===== config.mk =====
export PLATFORM = asap7
export DESIGN_NAME = serial_alu_ctrl
export DESIGN_NICKNAME = d
export VERILOG_FILES = /design/src/rtl/serial_alu_pkg.sv /design/src/rtl/serial_alu_ctrl_alu1bit.sv /design/src/rtl/serial_alu_ctrl.sv
export SDC_FILE = /design/constraint.sdc
export NUM_CORES = 1
export LEC_CHECK = 0
export BUFFER_PORTS_ARGS = -buffer_cell BUFx4_ASAP7_75t_R
export CAP_MARGIN = 5
export CORE_ASPECT_RATIO = 0.5
export CORE_MARGIN = 1
export CORE_UTILIZATION = 46
export CORNER = TC
export CTS_CLUSTER_DIAMETER = 20
export DETAILED_ROUTE_END_ITERATION = 8
export GPL_TIMING_DRIVEN = 0
export PLACE_DENSITY_LB_ADDON = 0.08
export SKIP_CTS_REPAIR_TIMING = 1
export SYNTH_ARGS = -nofsm -noshare
export SYNTH_HDL_FRONTEND = slang
export SYNTH_SLANG_ARGS = --single-unit

===== constraint.sdc =====
# times in ps, capacitances in fF
create_clock -name clk -period 222 [get_ports clk]
set_clock_uncertainty 15 [all_clocks]
set_input_delay 44.4 -clock clk [delete_from_list [all_inputs] [get_ports clk]]
set_output_delay 44.4 -clock clk [all_outputs]
set_load 3 [all_outputs]

===== src/rtl/serial_alu_pkg.sv =====
// Shared opcode and controller state encodings for the bit-serial ALU.
package serial_alu_pkg;

  typedef enum logic [1:0] {
    OP_NOR = 2'b00,
    OP_XOR = 2'b01,
    OP_ADD = 2'b10,
    OP_SUB = 2'b11
  } op_e;

  typedef enum logic [1:0] {
    IDLE = 2'b00,
    RUN  = 2'b01,
    DONE = 2'b10
  } state_e;

  // ADD and SUB are the only opcodes that produce a carry chain.
  function automatic logic is_arith(op_e op);
    return op[1];
  endfunction

endpackage


===== src/rtl/serial_alu_ctrl_alu1bit.sv =====
// Combinational 1-bit ALU slice: NOR, XOR, full-add, and subtract via inverted B.
import serial_alu_pkg::*;

module alu1bit (
  input  logic       a,
  input  logic       b,
  input  logic       cin,
  input  logic [1:0] op,
  output logic       s,
  output logic       cout
);

  logic b_eff;

  always_comb begin
    b_eff = b ^ (op == OP_SUB);
    s     = 1'b0;
    cout  = 1'b0;
    case (op)
      OP_NOR: s = ~(a | b);
      OP_XOR: s = a ^ b;
      default: begin
        s    = a ^ b_eff ^ cin;
        cout = (a & b_eff) | (a & cin) | (b_eff & cin);
      end
    endcase
  end

endmodule


===== src/rtl/serial_alu_ctrl.sv =====
// Bit-serial N-bit ALU sequencer around one alu1bit slice, LSB first.
// Optional signed-overflow output enabled by defining SERIAL_ALU_OVF_EN.
import serial_alu_pkg::*;

module serial_alu_ctrl #(
  parameter int unsigned WIDTH = 8
) (
  input  logic             clk,
  input  logic             rst,
  input  logic             start,
  input  logic [WIDTH-1:0] a,
  input  logic [WIDTH-1:0] b,
  input  logic [1:0]       op,
  output logic             busy,
  output logic             done,
  output logic [WIDTH-1:0] result,
  output logic             cout
`ifdef SERIAL_ALU_OVF_EN
  ,
  output logic             ovf
`endif
);

  localparam int unsigned CW = $clog2(WIDTH);
  localparam logic [CW-1:0] LAST = CW'(WIDTH - 1);

  state_e           state;
  logic [CW-1:0]    cnt;
  logic [WIDTH-1:0] a_sh;
  logic [WIDTH-1:0] b_sh;
  logic [WIDTH-2:0] res_sh;
  logic [WIDTH-1:0] res_next;
  op_e              op_q;
  logic             carry;
  logic             s_bit;
  logic             c_bit;

  alu1bit u_slice (
    .a    (a_sh[0]),
    .b    (b_sh[0]),
    .cin  (carry),
    .op   (op_q),
    .s    (s_bit),
    .cout (c_bit)
  );

  // Partial result lives in res_sh; result is only written once all bits are in.
  assign res_next = {s_bit, res_sh};
  assign busy     = (state == RUN);
  assign done     = (state == DONE);

  always_ff @(posedge clk) begin
    if (rst) begin
      state  <= IDLE;
      cnt    <= '0;
      carry  <= 1'b0;
      a_sh   <= '0;
      b_sh   <= '0;
      res_sh <= '0;
      op_q   <= OP_NOR;
      result <= '0;
      cout   <= 1'b0;
`ifdef SERIAL_ALU_OVF_EN
      ovf    <= 1'b0;
`endif
    end else begin
      case (state)
        IDLE, DONE: begin
          if (start) begin
            state <= RUN;
            a_sh  <= a;
            b_sh  <= b;
            op_q  <= op_e'(op);
            cnt   <= '0;
            carry <= (op == OP_SUB);
          end else begin
            state <= IDLE;
          end
        end
        RUN: begin
          a_sh   <= {1'b0, a_sh[WIDTH-1:1]};
          b_sh   <= {1'b0, b_sh[WIDTH-1:1]};
          res_sh <= res_next[WIDTH-1:1];
          carry  <= c_bit;
          cnt    <= cnt + 1'b1;
          if (cnt == LAST) begin
            state  <= DONE;
            result <= res_next;
            cout   <= is_arith(op_q) ? c_bit : 1'b0;
`ifdef SERIAL_ALU_OVF_EN
            // carry FF holds the carry into the MSB during the last bit
            ovf    <= is_arith(op_q) ? (carry ^ c_bit) : 1'b0;
`endif
          end
        end
        default: state <= IDLE;
      endcase
    end
  end

endmodule


=== Word level (Yosys, flattened, before mapping) ===
Index checks and enable logic that the tools add are counted.

* Output and inout bits: 11
* Flip-flop bits (word level): 40
* Input bits: 21

* Equality and inequality tests: 8
* Add/subtract/negate cells: 1
* Mux-type cells: 14
* Reduce and logical (&&, ||, !) cells: 8
* Bitwise logic cells: 11

{| class="wikitable"
|+ Operators by type and width
! cell !! count
|-
| one-hot mux 8 bit (2 select lines) || 2
|-
| 2-to-1 mux 8 bit || 2
|-
| == test 2 bit (second input constant) || 3
|-
| one-hot mux 3 bit (2 select lines) || 1
|-
| AND reduction 2 bit || 3
|-
| == test 2 x 1 -> 1 bit (second input constant) || 2
|-
| logical NOT 2 bit || 2
|-
| 2-to-1 mux 1 bit || 4
|-
| one-hot mux 1 bit (2 select lines) || 2
|-
| one-hot mux 2 bit (2 select lines) || 1
|-
| OR reduction 2 bit || 2
|-
| XOR 1 bit || 4
|-
| adder 3 x 1 -> 3 bit (second input constant) || 1
|-
| AND 1 bit || 3
|-
| == test 3 bit (second input constant) || 1
|-
| 2-to-1 mux 3 bit || 1
|-
| bitwise OR 1 bit || 3
|-
| 2-to-1 mux 2 bit || 1
|-
| inequality test 2 x 1 -> 1 bit (second input constant) || 1
|-
| inequality test 2 bit (second input constant) || 1
|-
| nonzero test 2 bit || 1
|-
| inverter 1 bit || 1
|}

=== Logic depth before layout (Yosys ltp) ===
Gate-level depths: netlist of the first run.

* Depth after elaboration: 7
* Mapped depth: 7

=== Cells and area by module ===
From an unflattened synthesis of the first run, not the netlist that was laid out.

* Cell total of the unflattened synthesis: 221
* Area total of the unflattened synthesis: 29.379 µm²

{| class="wikitable"
|+ By module, submodules not included
! module !! area an instance (µm²) !! cells each !! instances
|-
| serial_alu_ctrl || 27.906 || 207 || 1
|-
| alu1bit || 1.473 || 14 || 1
|}

=== Least setup slack after synthesis of the first run ===
Ideal clock, no wire load.

* Path kind: register -> register
* Start: register cnt[1]
* End: register result[7]
* Period minus slack after synthesis: 249.8 ps
* Setup time: 19.7 ps
* Setup slack: -27.8 ps
* Cell stages (with the launch flop): 7
* Arrival: 215.1 ps
* Cells stage by stage: DFFHQNx1 > OR3x1 > OR3x1 > BUFx6f > BUFx12f > AOI21x1 > OA31x2

* Longest elaborated chain between the ends: 2

{| class="wikitable"
|+ RTL lines
! element !! RTL line !! source
|-
| from (decl) || serial_alu_ctrl.sv:28 || <nowiki>logic [CW-1:0] cnt;</nowiki>
|-
| from (signal assigned) || serial_alu_ctrl.sv:85 || <nowiki>cnt <= cnt + 1'b1;</nowiki>
|-
| == test 3 bit || serial_alu_ctrl.sv:86 || <nowiki>if (cnt == LAST) begin</nowiki>
|-
| AND reduction 2 bit (no line) || -- ||
|-
| to (signal assigned) || serial_alu_ctrl.sv:88 || <nowiki>result <= res_next;</nowiki>
|-
| to (decl) || serial_alu_ctrl.sv:16 || <nowiki>output logic [WIDTH-1:0] result,</nowiki>
|}

No other way between the ends.
A chain may end at the register's enable or synchronous reset.

=== Worst setup path in the final report of the first run ===
* Start: register state[0]
* End: register b_sh[5]

* Longest elaborated chain between the ends: 4

{| class="wikitable"
|+ RTL lines
! element !! RTL line !! source
|-
| from (decl) || serial_alu_ctrl.sv:27 || <nowiki>state_e state;</nowiki>
|-
| from (signal assigned) || serial_alu_ctrl.sv:54 || <nowiki>state <= IDLE;</nowiki>
|-
| from (signal assigned) || serial_alu_ctrl.sv:70 || <nowiki>state <= RUN;</nowiki>
|-
| from (signal assigned) || serial_alu_ctrl.sv:77 || <nowiki>state <= IDLE;</nowiki>
|-
| == test 2 bit / logical NOT 2 bit (equally long branches) || serial_alu_ctrl.sv:67 || <nowiki>case (state)</nowiki>
|-
| OR reduction 2 bit || serial_alu_ctrl.sv:67 ||
|-
| inequality test 2 bit (no line) / nonzero test 2 bit (equally long branches) || -- ||
|-
| AND reduction 2 bit (no line) || -- ||
|-
| to (signal assigned) || serial_alu_ctrl.sv:82 || <nowiki>b_sh <= {1'b0, b_sh[WIDTH-1:1]};</nowiki>
|-
| to (decl) || serial_alu_ctrl.sv:30 || <nowiki>logic [WIDTH-1:0] b_sh;</nowiki>
|}

Several ways; a longest one is shown, not always the timed one.

==> flow_summary.toml, run 1 <==
[global_route]
first_global_vias = 1876
grt_max_degree = 12
grt_overflow = 0
grtUsageTotal_pct = 6.618
grt_pass1_wl_um = 828

[synthesis]
synth_ff_type = "DFFHQNx1"
ys_types = 29
syn-num-nets = 235
async_flop_share_pct = 0
syn_inst = 214
synth-seq-area-share_pct = 41.93
synthesis.area_um2 = 27.82
postSynthAreaPerCell_um2 = 0.1300
ys_ff_latch = 40
yosysWarnings = 1

[power_and_ir_drop]
seqPwrFrac_pct = 50.6
vdd_drop_max_v = 0.006244
internal_power_mw = 0.3460
combPwrFrac_pct = 22.8
leakagePower_nw = 38.95
switching_share_pct = 25.98
clockPowerShare_pct = 26.6
switchingPower_mw = 0.1214
power_density_mw_per_mm2 = 12530

[worst_setup_path]
cp_common_cell = "BUFx6f"
critPathMaxStageDelay_ps = 55
startpoint_type = "flop"
critPathMaxFanout = 6
crit_chain = "BUFx6f, BUFx3, AND2x4, AO21x1, BUFx6f, BUFx12f, NOR2x2, OA21x2"
cp.required_ps = 252
path_class = "reg -> reg"
setup.worst_path.end_class = "flop"
rrSetupSlack_ps = -33
slowest_stage = "DFFHQNx1"
critPathArrivalTime_ps = 284
cp_num_buf_inv = 4
path_delay_family = "buffers and inverters"

[finish]
syn_to_final_growth_pct = 34.07
antenna_cells = 0
finalNetCount = 303
instances_no_fill = 323
fillers = 332
fin_area_um2 = 37.30
drive_above_1_share_pct = 53.00
final_cell_mix = "DFFHQNx1 (38), INVx1 (35), BUFx4 (31)"
layout_commonest_cell = "DFFHQNx1"

[placed_design]
place_congestion = 0.5193
portBuffers = 30
dpl-instance-area_um2 = 32.75
pre_cts_ws_ps = -37.13
placed_cells = 284
dp_hpwl_um = 357.9

[sta]
fmax_mhz = 3929
final.setup.worst_slack_ps = -32.53
slew_headroom_pct = 85.17
period_minus_slack_ps = 254.5
rsz0062_at_grt = "yes"
finalSetupViolations = 32
worstMarginPinSlew_ps = 47.44
post-route-period-util_pct = 114.7
final_max_slew_viol_count = 0
tns_ps = -807.3
hold_violations = 0

[floorplan]
die_h_um = 7.499
core_um2 = 59.19
start_util_pct = 47.00
pin_count = 32
die-area_um2 = 97.46
rows = 20
dieWidth_um = 13.00

[clock_tree]
cts_tree = "built"
clk_latency_ps = 55
clock_path_buffers = 2
cts_sinks = 40
cts_buffers = 5
cts_root_buf = "BUFx4"
cts-htree-levels = 2
clk_pin_slew_ps = 23

[drt]
dr.pass1.iters = 4
dr.first_iter.drc_count = 24
routed_wl_um = 532
num_vias = 2066
drcViolationCount = 0
vias_per_cell = 6.396
antenna_left = 0
wl_per_cell_um = 1.647

[flow_run]
drv_cap = 0

[status]
outcome = "finished with violations"
violations = "negative setup slack"

[hold_path]
hp-class = "in -> reg"
==> path summary, 6_finish.rpt <==
path | from | cells past startpoint | end
hold / removal | rst | 3 | state[1]$_SDFFE_PP0P_
hold reg to reg | b_sh[7]$_SDFFE_PP0P_ | 2 | b_sh[7]$_SDFFE_PP0P_
setup reg to reg | state[0]$_SDFFE_PP0P_ | 8 | b_sh[5]$_SDFFE_PP0P_
setup / recovery | state[0]$_SDFFE_PP0P_ | 8 | b_sh[5]$_SDFFE_PP0P_
==> per-stage QoR <==
stage / hold slack [ps] / utilization [%] / power [mW]
after detailed placement: 44.16 / 55.32 / 0.3329
final: 1.983 / 63.00 / 0.4675
after floorplan: 41.12 / - / 0.3150
after global placement: 43.80 / 55.32 / 0.3319
after global routing: 0.08434 / 63.00 / 0.4824
after CTS: -18.46 / 56.63 / 0.4513
==> power by group through the flow <==
| stage | Combinational, mW | Clock [mW] | Sequential [mW] |
|---|---|---|---|
| finish | 0.107 | 0.125 | 0.236 |
| global placement | 0.0861 | 0 | 0.246 |
| global route | 0.111 | 0.135 | 0.237 |
| CTS | 0.0870 | 0.127 | 0.237 |
| floorplan | 0.0698 | 0 | 0.245 |
| detailed placement | 0.0869 | 0 | 0.246 |
==> logic make-up (layout without fill, tap and decap cells) <==
group / after synthesis / after routing / share of synthesized area (%)
flip-flops: 40 / 40 / 41.93
buffers and inverters: 53 / 122 / 12.21
XOR/XNOR: 2 / 2 / 1.153
adder cells (fa/ha/maj): 1 / 1 / 0.4717
AND/OR/NAND/NOR: 49 / 49 / 16.19
AO/OA/AOI/OAI: 69 / 69 / 28.04
==> worst register-to-register path, stage delays in order, from the launching register on <==
cell and delay, ps:
DFFHQNx1 55, BUFx6f 25, BUFx3 23, AND2x4 21, AO21x1 27, BUFx6f 25, BUFx12f 22, NOR2x2 11
OA21x2 21
==> synthesized netlist by cell type, types with 2 or more instances <==
master | n | area [um2]
BUFx6f | 3 | 0.4374
INVx2 | 2 | 0.1166
BUFx2 | 9 | 0.6561
AND2x2 | 2 | 0.1750
NAND2x1 | 12 | 1.050
OR3x1 | 8 | 0.6998
OA211x2 | 17 | 1.983
AO32x1 | 15 | 1.750
BUFx12f | 2 | 0.5249
OA21x2 | 20 | 2.041
INVx1 | 36 | 1.575
AOI21x1 | 4 | 0.4666
AO21x1 | 8 | 0.6998
DFFHQNx1 | 40 | 11.66
OA31x2 | 2 | 0.4374
NOR2x1 | 20 | 1.750
OR4x1 | 2 | 0.2041
==> state kept, by name, summed over array words and instances (netlist names) <==
register,cells
state,2
res_sh,7
cout,1
result,8
a_sh,8
carry,1
b_sh,8
cnt,3
op_q,2
==> layout make-up <==
class                   count  area (um2)  share of cell area [%]
multi-input cells         121       13.59                   36.43
repair buffers             61       6.357                   17.04
well taps                  40       1.166                   3.127
flip-flops and latches     40       11.69                   31.35
plain buffers              15       1.954                   5.238
inverters                  38       1.764                   4.730
clock buffers               8      0.7727                   2.072
==> per-layer routing <==
layer  global-route usage (%)  routed length (um)
M2                      15.26                 221
M5                      1.852                  14
M7                          0                   0
M3                      12.49                 254
M6                          0                   0
M4                      2.830                  42
Note: power is estimated with default switching activity, not from simulation.
==> run 2: changes to the inputs <==
--- a/config.mk
+++ b/config.mk
@@ -5,6 +5,7 @@
 export SDC_FILE = /design/constraint.sdc
 export NUM_CORES = 1
 export LEC_CHECK = 0
+export ABC_AREA = 1
 export BUFFER_PORTS_ARGS = -buffer_cell BUFx4_ASAP7_75t_R
 export CAP_MARGIN = 5
 export CORE_ASPECT_RATIO = 0.5
@@ -16,6 +17,7 @@
 export GPL_TIMING_DRIVEN = 0
 export PLACE_DENSITY_LB_ADDON = 0.08
 export SKIP_CTS_REPAIR_TIMING = 1
+export SLEW_MARGIN = 20
 export SYNTH_ARGS = -nofsm -noshare
 export SYNTH_HDL_FRONTEND = slang
 export SYNTH_SLANG_ARGS = --single-unit
==> flow_summary.toml, run 2 <==
[status]
outcome = "finished with violations"
violations = "negative setup slack"

[placed_design]
pre_cts_ws_ps = -24.74
dp_hpwl_um = 337.9
portBuffers = 31
place_congestion = 0.4965

[sta]
final.setup.worst_slack_ps = -35.65
tns_ps = -453.0
rsz0062_at_grt = "yes"
hold_violations = 0
period_minus_slack_ps = 257.7
final_max_slew_viol_count = 0
post-route-period-util_pct = 116.1
worstMarginPinSlew_ps = 51.19
finalSetupViolations = 32
slew_headroom_pct = 84.00
fmax_mhz = 3881

[worst_setup_path]
path_class = "reg -> out"
ff2ff_path_depth = 8
rrSetupSlack_ps = -23
r2r_start = "state[0]$_SDFFE_PP0P_"
setup.worst_path.end_class = "primary output"
cp.required_ps = 163
critPathMaxFanout = 5
r2r-end = "result[1]$_SDFFE_PP0P_"
critPathArrivalTime_ps = 198
startpoint_type = "flop"

[power_and_ir_drop]
clockPowerShare_pct = 26.8
internal_power_mw = 0.3451
leakagePower_nw = 37.02
power.total_mw = 0.4656
power_density_mw_per_mm2 = 12970
switchingPower_mw = 0.1205
switching_share_pct = 25.87
seqPwrFrac_pct = 50.2
combPwrFrac_pct = 23.0
vdd_drop_max_v = 0.008673

[synthesis]
synth_common_cells = "DFFHQNx1 (40), INVx1 (37), AO21x1 (27)"
yosysWarnings = 1
synthTopCellsByArea = "DFFHQNx1 (43%), AO21x1 (8.7%), AO32x1 (6.9%)"
postSynthAreaPerCell_um2 = 0.1279
synth_ff_type = "DFFHQNx1"
synth-seq-area-share_pct = 42.83
syn-num-nets = 234
synthesis.area_um2 = 27.24
ys_types = 27
synth_top_area_share_pct = 42.83
synth.most_common_cell = "DFFHQNx1"
ys_ff_latch = 40
async_flop_share_pct = 0
syn_inst = 213
yosys.area.top_type = "DFFHQNx1"

[clock_tree]
cts_buffers = 5
cts_sinks = 40
cts_root_buf = "BUFx4"
clock_path_buffers = 2
cts-htree-levels = 2
cts_tree = "built"
clk_pin_slew_ps = 23
clk_latency_ps = 55

[finish]
syn_to_final_growth_pct = 31.80
multi_input_area_um2 = 12.61
antenna_cells = 0
top_regs = "a_sh: 8 flops, b_sh: 8 flops, result: 8 flops"
drive_above_1_share_pct = 45.36
fillers = 285
final_cell_mix = "DFFHQNx1 (39), INVx1 (35), BUFx4 (34)"
seq_area_um2 = 11.68
finalNetCount = 300
layout_commonest_cell = "DFFHQNx1"
final_core_util_pct = 64.47

[floorplan]
pin_count = 32
dieWidth_um = 12.88
start_util_pct = 48.91
rows = 19
die_h_um = 7.441
core_um2 = 55.68
die-area_um2 = 95.85

[hold_path]
hp-start = "op[0]"
holdPathStages = 3
whs_endpoint = "op_q[0]$_SDFFE_PP0P_"
hp-class = "in -> reg"

[drt]
dr.first_iter.drc_count = 32
vias_per_cell = 6.399
routed_wl_um = 501
num_vias = 2035
drcViolationCount = 0
dr.pass1.iters = 2
antenna_left = 0
wl_per_cell_um = 1.575

[global_route]
gr-usage-m3_pct = 11.68
grt_overflow = 0
grtUsageTotal_pct = 6.281
grt_use_m2_pct = 14.43
grt_pass1_wl_um = 801
grt_max_degree = 12
first_global_vias = 1900
top_usage_layer = "M2"
m4_usage_pct = 3.119

[flow_run]
drv_cap = 0
-- run 2: changes by cell type after synthesis, sizes merged, moves of 7 or more --
cell and change:
NOR2 -15, AO21 +19, OR3 -7, OA211 -16
AND2 +17, AOI21 +10
-- run 2: layout make-up --
type | instances | share of cell area [%]
plain buffers | 13 | 4.793
clock buffers | 8 | 2.153
inverters | 40 | 5.524
multi-input cells | 121 | 35.13
flip-flops and latches | 40 | 32.53
well taps | 38 | 3.087
repair buffers | 58 | 16.77
-- run 2: critical path: stages (launching register included) --
cell and delay, ps:
DFFHQNx2 70, BUFx6f 25, BUFx6f 19, NOR2x2 10, BUFx6f 17
-- run 2: per-stage QoR --
step	hold slack (ps)	instances	area [um2]
after floorplan	35.45	213	27.26
after global placement	36.65	282	31.54
after detailed placement	37.36	282	31.54
after CTS	2.130	290	32.31
after global routing	1.384	318	35.90
final	3.002	318	35.90
-- run 2: cell families after synthesis --
group / share of synthesized area [%]
AOI/OAI and AO/OA: 30.67
and+or+nand+nor: 14.88
DFF: 42.83
buffers and inverters: 11.62
-- run 2: worst max path at each step --
stage,endpoint,slack [ps],start,depth (start not counted)
floorplan,cout$_SDFFE_PP0P_,-11,state[0]$_SDFFE_PP0P_,7
global placement,result[4]$_SDFFE_PP0P_,-24,state[0]$_SDFFE_PP0P_,7
detailed placement,cout$_SDFFE_PP0P_,-25,state[0]$_SDFFE_PP0P_,7
CTS,busy,-71,state[0]$_SDFFE_PP0P_,4
global route,busy,-43,state[0]$_SDFFE_PP0P_,4
finish,done,-36,state[1]$_SDFFE_PP0P_,4
-- run 2: power groups by stage --
stage               Sequential [mW]  Clock (mW)  Combinational (mW)
finish                        0.234       0.125               0.107
global route                  0.234       0.134               0.112
CTS                           0.234       0.127              0.0853
detailed placement            0.243           0              0.0850
global placement              0.243           0              0.0843
floorplan                     0.242           0              0.0679
-- run 2: layer usage --
layer / vias to the layer above / wire length [um]
M1: 842 / -
M2: 1064 / 221
M3: 110 / 219
M4: 19 / 46
M5: 0 / 14
M6: 0 / 0
M7: - / 0
==> run 3: changes to the inputs <==
--- a/config.mk
+++ b/config.mk
@@ -6,6 +6,7 @@
 export NUM_CORES = 1
 export LEC_CHECK = 0
 export ABC_AREA = 1
+export ABC_CLOCK_PERIOD_IN_PS = 222
 export BUFFER_PORTS_ARGS = -buffer_cell BUFx4_ASAP7_75t_R
 export CAP_MARGIN = 5
 export CORE_ASPECT_RATIO = 0.5
@@ -15,6 +16,7 @@
 export CTS_CLUSTER_DIAMETER = 20
 export DETAILED_ROUTE_END_ITERATION = 8
 export GPL_TIMING_DRIVEN = 0
+export HOLD_SLACK_MARGIN = 12.0
 export PLACE_DENSITY_LB_ADDON = 0.08
 export SKIP_CTS_REPAIR_TIMING = 1
 export SLEW_MARGIN = 20
==> constraint.sdc (replaced) <==
# times in ps, capacitances in fF
create_clock -name clk -period 222 [get_ports clk]
set_clock_uncertainty 15 [all_clocks]
set_input_delay 11.1 -clock clk [delete_from_list [all_inputs] [get_ports clk]]
set_output_delay 11.1 -clock clk [all_outputs]
set_load 3 [all_outputs]
==> flow_summary.toml, run 3 (synthesis results as in run 2) <==
[power_and_ir_drop]
power.total_mw = 0.4702
clockPowerShare_pct = 26.5
combPwrFrac_pct = 23.8
internal_power_mw = 0.3488
seqPwrFrac_pct = 49.7
switching_share_pct = 25.82
vdd_drop_max_v = 0.008583
switchingPower_mw = 0.1214
power_density_mw_per_mm2 = 12690
leakagePower_nw = 36.97

[drt]
wl_m3_um = 220
num_vias = 2075
antenna_left = 0
dr_wl_m4_um = 42
vias_per_cell = 6.103
dr.first_iter.drc_count = 41
routed_wl_um = 505
wl_per_cell_um = 1.485
dr.pass1.iters = 4
wl_m2_um = 223
drcViolationCount = 0

[finish]
seq_area_um2 = 11.68
instances_no_fill = 340
antenna_cells = 0
final_core_util_pct = 66.56
final_cell_mix = "DFFHQNx1 (39), INVx1 (35), BUFx2 (35), BUFx4 (35), AO21x1 (27)"
drive_above_1_share_pct = 49.01
finalNetCount = 322
fillers = 293
layout_commonest_cell = "DFFHQNx1"
syn_to_final_growth_pct = 36.08
fin_area_um2 = 37.06
multi_input_area_um2 = 12.55
top_regs = "a_sh: 8 flops, b_sh: 8 flops, result: 8 flops"

[worst_setup_path]
setup.worst_path.end_class = "flop"
cp.required_ps = 252
critPathMaxFanout = 5
startpoint_type = "flop"
critPathArrivalTime_ps = 273
path_class = "reg -> reg"

[sta]
final.setup.worst_slack_ps = -21.28
slew_headroom_pct = 83.91
hold_violations = 0
post-route-period-util_pct = 109.6
tns_ps = -418.2
finalSetupViolations = 32
period_minus_slack_ps = 243.3
worstMarginPinSlew_ps = 51.49
rsz0062_at_grt = "yes"
final_max_slew_viol_count = 0
fmax_mhz = 4110
whs_ps = 16.67

[floorplan]
core_um2 = 55.68
pin_count = 32
die_h_um = 7.441
rows = 19
die-area_um2 = 95.85
start_util_pct = 48.91
dieWidth_um = 12.88

[clock_tree]
clock_path_buffers = 2
clk_pin_slew_ps = 23
cts-htree-levels = 2
cts_tree = "built"
clk_latency_ps = 55
cts_buffers = 5
cts_sinks = 40
cts_root_buf = "BUFx4"

[hold_path]
hp-class = "in -> reg"

[status]
violations = "negative setup slack"
outcome = "finished with violations"

[placed_design]
place_congestion = 0.4965
dp_hpwl_um = 337.9
dpl-instance-area_um2 = 31.54
portBuffers = 31
pre_cts_ws_ps = -24.74
placed_cells = 282

[flow_run]
drv_cap = 0

[global_route]
grt_pass1_wl_um = 801
grt_overflow = 0
grt_max_degree = 12
first_global_vias = 1900
grtUsageTotal_pct = 6.281
-- run 3: area by class of cell --
cell class	count	share of cell area, %
clock buffers	8	2.085
plain buffers	13	4.288
repair buffers	80	19.91
flip-flops and latches	40	31.51
well taps	38	2.990
multi-input cells	121	33.87
inverters	40	5.350
-- run 3: power groups by stage --
stage / logic [mW] / clock network [mW] / registers, mW
finish: 0.112 / 0.125 / 0.234
global route: 0.117 / 0.134 / 0.234
CTS: 0.0853 / 0.127 / 0.234
detailed placement: 0.0850 / 0 / 0.243
global placement: 0.0843 / 0 / 0.243
floorplan: 0.0679 / 0 / 0.242
-- run 3: path summary, 6_finish.rpt --
check / startpoint / end / slack (ps) / cells after the start
hold / removal: a[4] / a_sh[4]$_SDFFE_PP0P_ / 17 / 5
hold reg to reg: res_sh[0]$_SDFFE_PP0P_ / res_sh[0]$_SDFFE_PP0P_ / 37 / 1
setup / recovery: state[0]$_SDFFE_PP0P_ / result[1]$_SDFFE_PP0P_ / -21 / 8
setup reg to reg: state[0]$_SDFFE_PP0P_ / result[1]$_SDFFE_PP0P_ / -21 / 8
-- run 3: worst max-delay path, cell delays in order (launching register included) --
cell and delay, ps:
DFFHQNx1 66, INVx4 15, AND2x4 24, BUFx6f 20
INVx8 7, NOR2x2 19, BUFx12f 23, OA21x2 20
OA21x2 21
-- run 3: per-layer routing --
metal / global-route usage (%) / up-vias / part of all wire [%]
M1: - / 886 / -
M2: 14.43 / 1069 / 44
M3: 11.68 / 98 / 44
M4: 3.119 / 22 / 8.3
M5: 1.563 / 0 / 3.4
M6: 0 / 0 / 0
M7: 0 / - / 0
